## src/rtl/beep_pkg.sv

```systemverilog
// Shared types and constants for the beep_gen buzzer/LED burst driver.
package beep_pkg;

   localparam int BURST_W = 4;

   typedef enum logic [1:0] {
      ST_IDLE = 2'd0,
      ST_ON   = 2'd1,
      ST_OFF  = 2'd2
   } state_t;

endpackage

```

## src/rtl/beep_gen_tone_div.sv

```systemverilog
// Tone carrier divider: level starts high on clear and toggles every TONE_HALF enabled cycles.
// level_d_o is the next-cycle level so the parent can register it straight into its output flop.
module tone_div #(
   parameter int TONE_HALF = 2,
   parameter int CNT_W     = 16
) (
   input  logic clk,
   input  logic rst_n,
   input  logic en_i,
   input  logic clr_i,
   output logic level_d_o
);

   logic [CNT_W-1:0] cnt_q, cnt_d;
   logic             lvl_q, lvl_d;

   always_comb begin
      cnt_d = cnt_q;
      lvl_d = lvl_q;
      if (clr_i) begin
         cnt_d = '0;
         lvl_d = 1'b1;
      end else if (en_i) begin
         if (cnt_q == CNT_W'(TONE_HALF - 1)) begin
            cnt_d = '0;
            lvl_d = ~lvl_q;
         end else begin
            cnt_d = cnt_q + 1'b1;
         end
      end
   end

   always_ff @(posedge clk or negedge rst_n) begin
      if (!rst_n) begin
         cnt_q <= '0;
         lvl_q <= 1'b0;
      end else begin
         cnt_q <= cnt_d;
         lvl_q <= lvl_d;
      end
   end

   assign level_d_o = lvl_d;

endmodule

```

## src/rtl/beep_gen.sv

```systemverilog
// Event-to-waveform driver: a start pulse yields `count` ON bursts separated by OFF gaps.
// Optional macro BEEP_TONE_EN replaces the steady ON level with a square-wave tone carrier.
module beep_gen
   import beep_pkg::*;
#(
   parameter int ON_CYCLES  = 4,
   parameter int OFF_CYCLES = 2,
   parameter int CNT_W      = 16,
   parameter int TONE_HALF  = 2
) (
   input  logic               clk,
   input  logic               rst_n,
   input  logic               start,
   input  logic [BURST_W-1:0] count,
   input  logic               stop,
   output logic               out,
   output logic               busy,
   output logic               done
);

   if (ON_CYCLES < 1 || OFF_CYCLES < 1 || TONE_HALF < 1 || CNT_W < 1 ||
       ON_CYCLES > 2**CNT_W || OFF_CYCLES > 2**CNT_W) begin : g_bad_params
      $error("beep_gen: illegal parameter combination");
   end

   state_t             state_q, state_d;
   logic [CNT_W-1:0]   phase_q, phase_d;
   logic [BURST_W-1:0] rem_q, rem_d;
   logic               out_q, out_d;
   logic               busy_q, busy_d;
   logic               done_q, done_d;
   logic               on_d;

   always_comb begin
      state_d = state_q;
      phase_d = phase_q;
      rem_d   = rem_q;
      done_d  = 1'b0;
      case (state_q)
         ST_IDLE: begin
            // stop has priority over a simultaneous start
            if (start && (count != '0) && !stop) begin
               state_d = ST_ON;
               phase_d = CNT_W'(ON_CYCLES - 1);
               rem_d   = count;
            end
         end
         ST_ON: begin
            if (stop) begin
               state_d = ST_IDLE;
               phase_d = '0;
               rem_d   = '0;
            end else if (phase_q == '0) begin
               if (rem_q > BURST_W'(1)) begin
                  state_d = ST_OFF;
                  phase_d = CNT_W'(OFF_CYCLES - 1);
                  rem_d   = rem_q - 1'b1;
               end else begin
                  state_d = ST_IDLE;
                  rem_d   = '0;
                  done_d  = 1'b1;
               end
            end else begin
               phase_d = phase_q - 1'b1;
            end
         end
         ST_OFF: begin
            if (stop) begin
               state_d = ST_IDLE;
               phase_d = '0;
               rem_d   = '0;
            end else if (phase_q == '0) begin
               state_d = ST_ON;
               phase_d = CNT_W'(ON_CYCLES - 1);
            end else begin
               phase_d = phase_q - 1'b1;
            end
         end
         default: begin
            state_d = ST_IDLE;
            phase_d = '0;
            rem_d   = '0;
         end
      endcase
   end

   assign on_d   = (state_d == ST_ON);
   assign busy_d = (state_d != ST_IDLE);

`ifdef BEEP_TONE_EN
   logic on_entry;
   logic tone_level_d;

   // carrier restarts high on every entry into ON
   assign on_entry = on_d && (state_q != ST_ON);

   tone_div #(
      .TONE_HALF (TONE_HALF),
      .CNT_W     (CNT_W)
   ) u_tone (
      .clk       (clk),
      .rst_n     (rst_n),
      .en_i      (on_d),
      .clr_i     (on_entry),
      .level_d_o (tone_level_d)
   );

   assign out_d = on_d & tone_level_d;
`else
   assign out_d = on_d;
`endif

   always_ff @(posedge clk or negedge rst_n) begin
      if (!rst_n) begin
         state_q <= ST_IDLE;
         phase_q <= '0;
         rem_q   <= '0;
         out_q   <= 1'b0;
         busy_q  <= 1'b0;
         done_q  <= 1'b0;
      end else begin
         state_q <= state_d;
         phase_q <= phase_d;
         rem_q   <= rem_d;
         out_q   <= out_d;
         busy_q  <= busy_d;
         done_q  <= done_d;
      end
   end

   assign out  = out_q;
   assign busy = busy_q;
   assign done = done_q;

endmodule

```

## config.mk

```make
export PLATFORM = ihp-sg13g2
export DESIGN_NAME = beep_gen
export DESIGN_NICKNAME = d
export VERILOG_FILES = /design/src/rtl/beep_pkg.sv /design/src/rtl/beep_gen_tone_div.sv /design/src/rtl/beep_gen.sv
export SDC_FILE = /design/constraint.sdc
export NUM_CORES = 1
export LEC_CHECK = 0
export BUFFER_PORTS_ARGS = -buffer_cell sg13g2_buf_2
export CAP_MARGIN = 20
export CELL_PAD_IN_SITES_DETAIL_PLACEMENT = 0
export CELL_PAD_IN_SITES_GLOBAL_PLACEMENT = 1
export CORE_MARGIN = 20
export CORE_UTILIZATION = 40
export DETAILED_ROUTE_END_ITERATION = 8
export GPL_TIMING_DRIVEN = 0
export PLACE_DENSITY_LB_ADDON = 0.05
export SLEW_MARGIN = 25
export SYNTH_ARGS = -nofsm -noshare
export SYNTH_HDL_FRONTEND = slang
export SYNTH_SLANG_ARGS = --single-unit
```

## constraint.sdc

```tcl
create_clock -name clk -period 2.3 [get_ports clk]
set_input_delay 0.23 -clock clk [delete_from_list [all_inputs] [get_ports clk]]
set_output_delay 0.23 -clock clk [all_outputs]
set_load 0.02 [all_outputs]
```

==> results.cfg, run 1 <==
[floorplan]
die-area_um2 = 14500
die_w_um = 120
core_area_um2 = 6060
boundaryPins = 11
die_y_um = 120
std_cell_rows = 20
start_util_pct = 42.6
tapCellCount = 0

[layout]
multiInputGateArea_um2 = 1290
fillers = 378
drive_gt1_share_pct = 8.54
area_growth_syn_to_layout_pct = 8.85
seq_area_um2 = 1180
antennaDiodeCount = 0
finalNonFillerCells = 199
fin_nets = 209

[pwr]
p_comb_share_pct = 35.8
peakVddDrop_mv = 2.76
p_seq_share_pct = 53.1
switchingPower_uw = 489
total_leakage_power_nw = 212
intPower_mw = 1.04
p_per_area_nw_per_um2 = 544
swShare_pct = 32.0
clockPowerShare_pct = 11.1

[timing]
slew_headroom_pct = 83.8
whs_ns = 0.261
max_clock_freq_mhz = 615
slew_violations = 0
worst_slack_ns = 0.675
min_period_over_period_pct = 70.7
drv_fanout = 0
period_needed_ns = 1.63
tns_ns = 0
tightest_slew_ns = 0.405
finalHoldViolCount = 0
setup_violations = 0
fin_skew_ns = 0.00469
rsz0062_at_grt = false

[run]
drv_cap = 0

[yosys]
syn_area_um2 = 2580
synth_top_area_share_pct = 45.5
yosysUniqueCellTypes = 24
synthesis.nets = 183
synth_top_area_cell = dfrbpq_1
synth.most_common_cell = dfrbpq_1
synth_common_cells = dfrbpq_1, o21ai_1, nor2_1
ys_seq_area_share_pct = 45.5
syn_area_per_cell_um2 = 14.8
dominantRegCellSynth = dfrbpq_1
synth_area_leaders = dfrbpq_1, o21ai_1, a22oi_1
yosysWarnings = 1
netlist_instances = 175
ys_ff_latch = 24

[routing]
ant_nets = 0
drt_pass1_iterations = 4
wl_metal2_um = 2580
wire_per_inst_um = 24.5
wl_metal3_um = 2160
vias_per_cell = 6.70
drc = 0
wl_um = 4870
drtIter0Drc = 53
wl_metal4_um = 133
routed-via-count = 1334

[setup_path]
cp-end-kind = flop
required_ns = 2.38
worst-setup-path-type = reg -> reg
critPathLaunchType = flop
crit_arrival_ns = 1.70
crit_fanout = 8
path_cells = nor4_2 > nand4_1 > or2_1 > buf_4 > a21o_1 > mux2_1
crit_path_top_delay_cell = nand4_1
cpPeakStageDelay_ns = 0.42

[global_route]
grt_util_all_layers_pct = 5.04
metal4_usage_pct = 0
antenna_found_initial = 0
grt_use_metal2_pct = 12.4
grt_pass1_wl_um = 8120
top_usage_layer = Metal2
gr-total-overflow = 0
use_metal3_pct = 8.26
grt_pass1_vias = 1368
grt_max_degree = 9

[clock_network]
clkLatencyLatePin_ns = 0.19
cts_resized = 0
htreeDepth = 2
clockBufferDepth = 2
cts_tree = built
postCtsSetupRepairBufs = 0
cts_sinks = 24
path_clk_slew_ns = 0.05
cts_root_buf = buf_4
ctsHoldBuffers = 0
cts_inserted_buffers = 5

[place]
dp_slack_ns = 0.720
numPortBuffers = 10
dp_hpwl_um = 3720
place_congestion = 0.463
dp.cells = 194

[status]
status = finished, final reports clean

[hold_path]
hold_path_class = in -> reg
[logic make-up (layout without fill, tap and decap cells)]
family,Yosys count,count (layout),share of synthesized area [%]
simple gates,85,85,30.8
buf+inv,18,42,4.50
mux,2,2,1.40
flops,24,24,45.5
compound gates,46,46,17.8
[power by group through the flow]
stage / clock network, mW / logic, mW / registers [mW]
3_5_place_dp: 0 / 0.543 / 0.819
3_3_place_gp: 0 / 0.518 / 0.821
5_1_grt: 0.193 / 0.615 / 0.823
4_1_cts: 0.177 / 0.546 / 0.811
6_report: 0.170 / 0.547 / 0.812
2_1_floorplan: 0 / 0.395 / 0.811
[layout make-up]
cell class,count,area share [%]
buffer,6,1.81
sequential,24,41.8
timing repair buffer,19,5.55
inverter,12,2.32
clock buffer,5,2.58
multi-input combinational,133,45.9
[placed cells by master (no fill, tap or decap), types with 2 or more instances in the layout]
cell type / synthesis / final
nor2b_1: 6 / 6
nor2_1: 14 / 14
nor4_1: 4 / 4
nand2b_1: 6 / 6
or4_1: 3 / 3
buf_2: 0 / 10
a22oi_1: 12 / 12
nand4_1: 2 / 2
a21o_1: 6 / 6
buf_1: 5 / 14
buf_4: 1 / 6
nand2_1: 13 / 13
and2_1: 5 / 5
nand3_1: 8 / 8
dfrbpq_1: 24 / 24
o21ai_1: 20 / 20
a21oi_1: 8 / 8
inv_1: 12 / 12
mux2_1: 2 / 2
or2_1: 7 / 7
or3_1: 5 / 5
nand3b_1: 3 / 3
nor3_1: 7 / 7
[registers in the layout, summed over array words and instances (netlist names)]
name and flops:
done 1, busy 1, phase_q 16, state_q 2, rem_q 4
[worst max-delay path, delay by kind of cell, from the launching register on]
kind	cells	cell delay, ns
and+or+nand+nor	3	0.90
DFF	1	0.22
AOI/OAI and AO/OA	1	0.14
muxes	1	0.14
buffers and inverters	1	0.11
[metrics by stage]
stage / util [%] / area [um2] / total power, mW
3_3_place_gp: 44.1 / 2670 / 1.34
4_1_cts: 46.4 / 2810 / 1.53
2_1_floorplan: - / 2580 / 1.21
6_report: 46.4 / 2810 / 1.53
3_5_place_dp: 45.2 / 2740 / 1.36
5_1_grt: 46.4 / 2810 / 1.63
[metal layers]
metal / vias to the layer above / part of all wire, %
Metal4: 0 / 2.7
Metal3: 32 / 44
Metal2: 613 / 53
Metal1: 689 / -
Metal5: - / 0
[worst paths after layout]
check                            startpoint     endpoint  slack [ns]  cells after the start
worst max register to register   phase_q[0]     rem_q[0]        0.67                      6
worst max-delay path             phase_q[0]     rem_q[0]        0.67                      6
worst min register to register  phase_q[15]  phase_q[15]        0.27                      2
max in group asynchronous             rst_n     rem_q[3]        1.63                      3
min in group asynchronous             rst_n   phase_q[5]        0.36                      2
worst min-delay path               count[3]     rem_q[3]        0.26                      3
Power figures use the tool's default switching activity.
==> run 2: changes to the inputs <==
==> constraint.sdc (replaced) <==
create_clock -name clk -period 1.6 [get_ports clk]
set_input_delay 0.16 -clock clk [delete_from_list [all_inputs] [get_ports clk]]
set_output_delay 0.16 -clock clk [all_outputs]
set_load 0.02 [all_outputs]
==> results.cfg, run 2 (same netlist as run 1, synthesis figures left out) <==
[status]
status = finished, final reports clean

[setup_path]
required_ns = 1.66
cp-startpoint = phase_q[11]
crit_arrival_ns = 1.55
timing.rr.start = phase_q[11]
r2r_cells = 7
crit_fanout = 8
worst-setup-path-type = reg -> reg
critical_path.endpoint = phase_q[9]
critPathLaunchType = flop
reg2reg_slack_ns = 0.11
rr_endpoint = phase_q[9]
cp-end-kind = flop

[floorplan]
die_y_um = 120
boundaryPins = 11
die_w_um = 120
start_util_pct = 42.6
die-area_um2 = 14500
tapCellCount = 0
std_cell_rows = 20
core_area_um2 = 6060

[layout]
fillers = 375
mostFrequentLayoutCell = dfrbpq_1
top_regs = phase_q: 16 flops, rem_q: 4 flops, state_q: 2 flops
finalNonFillerCells = 201
drive_gt1_share_pct = 11.4
final_cell_mix = dfrbpq_1, o21ai_1, nor2_1, nand2_1, buf_2
fin_util_pct = 47.0
fin_nets = 211
regMostFlops = phase_q
largest_reg_flops = 16
area_growth_syn_to_layout_pct = 10.3
antennaDiodeCount = 0

[global_route]
grt_util_all_layers_pct = 5.08
antenna_found_initial = 0
grt_pass1_vias = 1378
grt_pass1_wl_um = 8200
grt_max_degree = 9
gr-total-overflow = 0

[clock_network]
cts_root_buf = buf_4
clkLatencyLatePin_ns = 0.19
clockBufferDepth = 2
cts_tree = built
htreeDepth = 2
cts_inserted_buffers = 5
path_clk_slew_ns = 0.04
cts_sinks = 24
ctsHoldBuffers = 0

[routing]
drtIter0Drc = 62
wl_um = 4940
wl_metal2_um = 2710
wire_per_inst_um = 24.6
wl_metal3_um = 2120
ant_nets = 0
wl_metal4_um = 79
drt_pass1_iterations = 4
routed-via-count = 1338
vias_per_cell = 6.66
drc = 0

[timing]
drv_fanout = 0
period_needed_ns = 1.49
fin_skew_ns = 0.00515
slew_headroom_pct = 87.3
min_period_over_period_pct = 92.9
max_clock_freq_mhz = 672
setup_violations = 0
tightest_slew_ns = 0.318
worst_slack_ns = 0.113
finalHoldViolCount = 0
slew_violations = 0
tns_ns = 0
rsz0062_at_grt = false

[place]
dp.cells = 194
dp_slack_ns = 0.0196
dp_hpwl_um = 3720
place_congestion = 0.463
numPortBuffers = 10

[pwr]
total_leakage_power_nw = 211
p_per_area_nw_per_um2 = 784
peakVddDrop_mv = 4.12

[hold_path]
hold_path_depth = 3
hold_path_class = in -> reg

[run]
drv_cap = 0
## run 2: power by group
group | switching (mW) | internal (mW)
registers | 0.102 | 1.06
logic | 0.484 | 0.339
clock network | 0.129 | 0.115
## run 2: area by class of cell
class                           count  area [um2]  area share (%)
Buffer                              6        50.8            1.78
Clock buffer                        5        72.6            2.55
Inverter                           12        65.3            2.29
Multi-Input combinational cell    133        1300            45.7
Sequential cell                    24        1180            41.3
Timing Repair Buffer               21         183            6.43
## run 2: stage by stage
step	total power [mW]	area, um2	hold WS (ns)
after floorplan	1.73	2580	0.244
after CTS	2.23	2840	0.180
after global placement	1.92	2670	0.257
after global routing	2.38	2850	0.192
after detailed placement	1.96	2740	0.260
final	2.23	2850	0.185
## run 2: how the worst min path moves through the flow
stage,startpoint,endpoint
after floorplan,phase_q[15],phase_q[15]
after global placement,phase_q[15],phase_q[15]
after detailed placement,phase_q[15],phase_q[15]
after CTS,count[3],rem_q[3]
after global routing,count[3],rem_q[3]
final,count[3],rem_q[3]
## run 2: what timing repair did
action,4_1_cts,5_1_grt
resized for setup,0,4
endpoints found under the setup margin,1,10
setup buffers,2,0
pin swaps,1,0
## run 2: per-layer routing
| layer | part of all wire (%) | GRT usage, % |
|---|---|---|
| Metal5 | 0.59 | 0 |
| Metal4 | 1.6 | 0 |
| Metal3 | 43 | 8.31 |
| Metal2 | 55 | 12.5 |
## run 2: critical path, cell delays in order, from the launching register on
cell      delay, ns
dfrbpq_1       0.20
or2_1          0.13
or4_1          0.16
buf_1          0.09
buf_1          0.14
nor4_1         0.32
nor2_2         0.20
o21ai_1        0.11
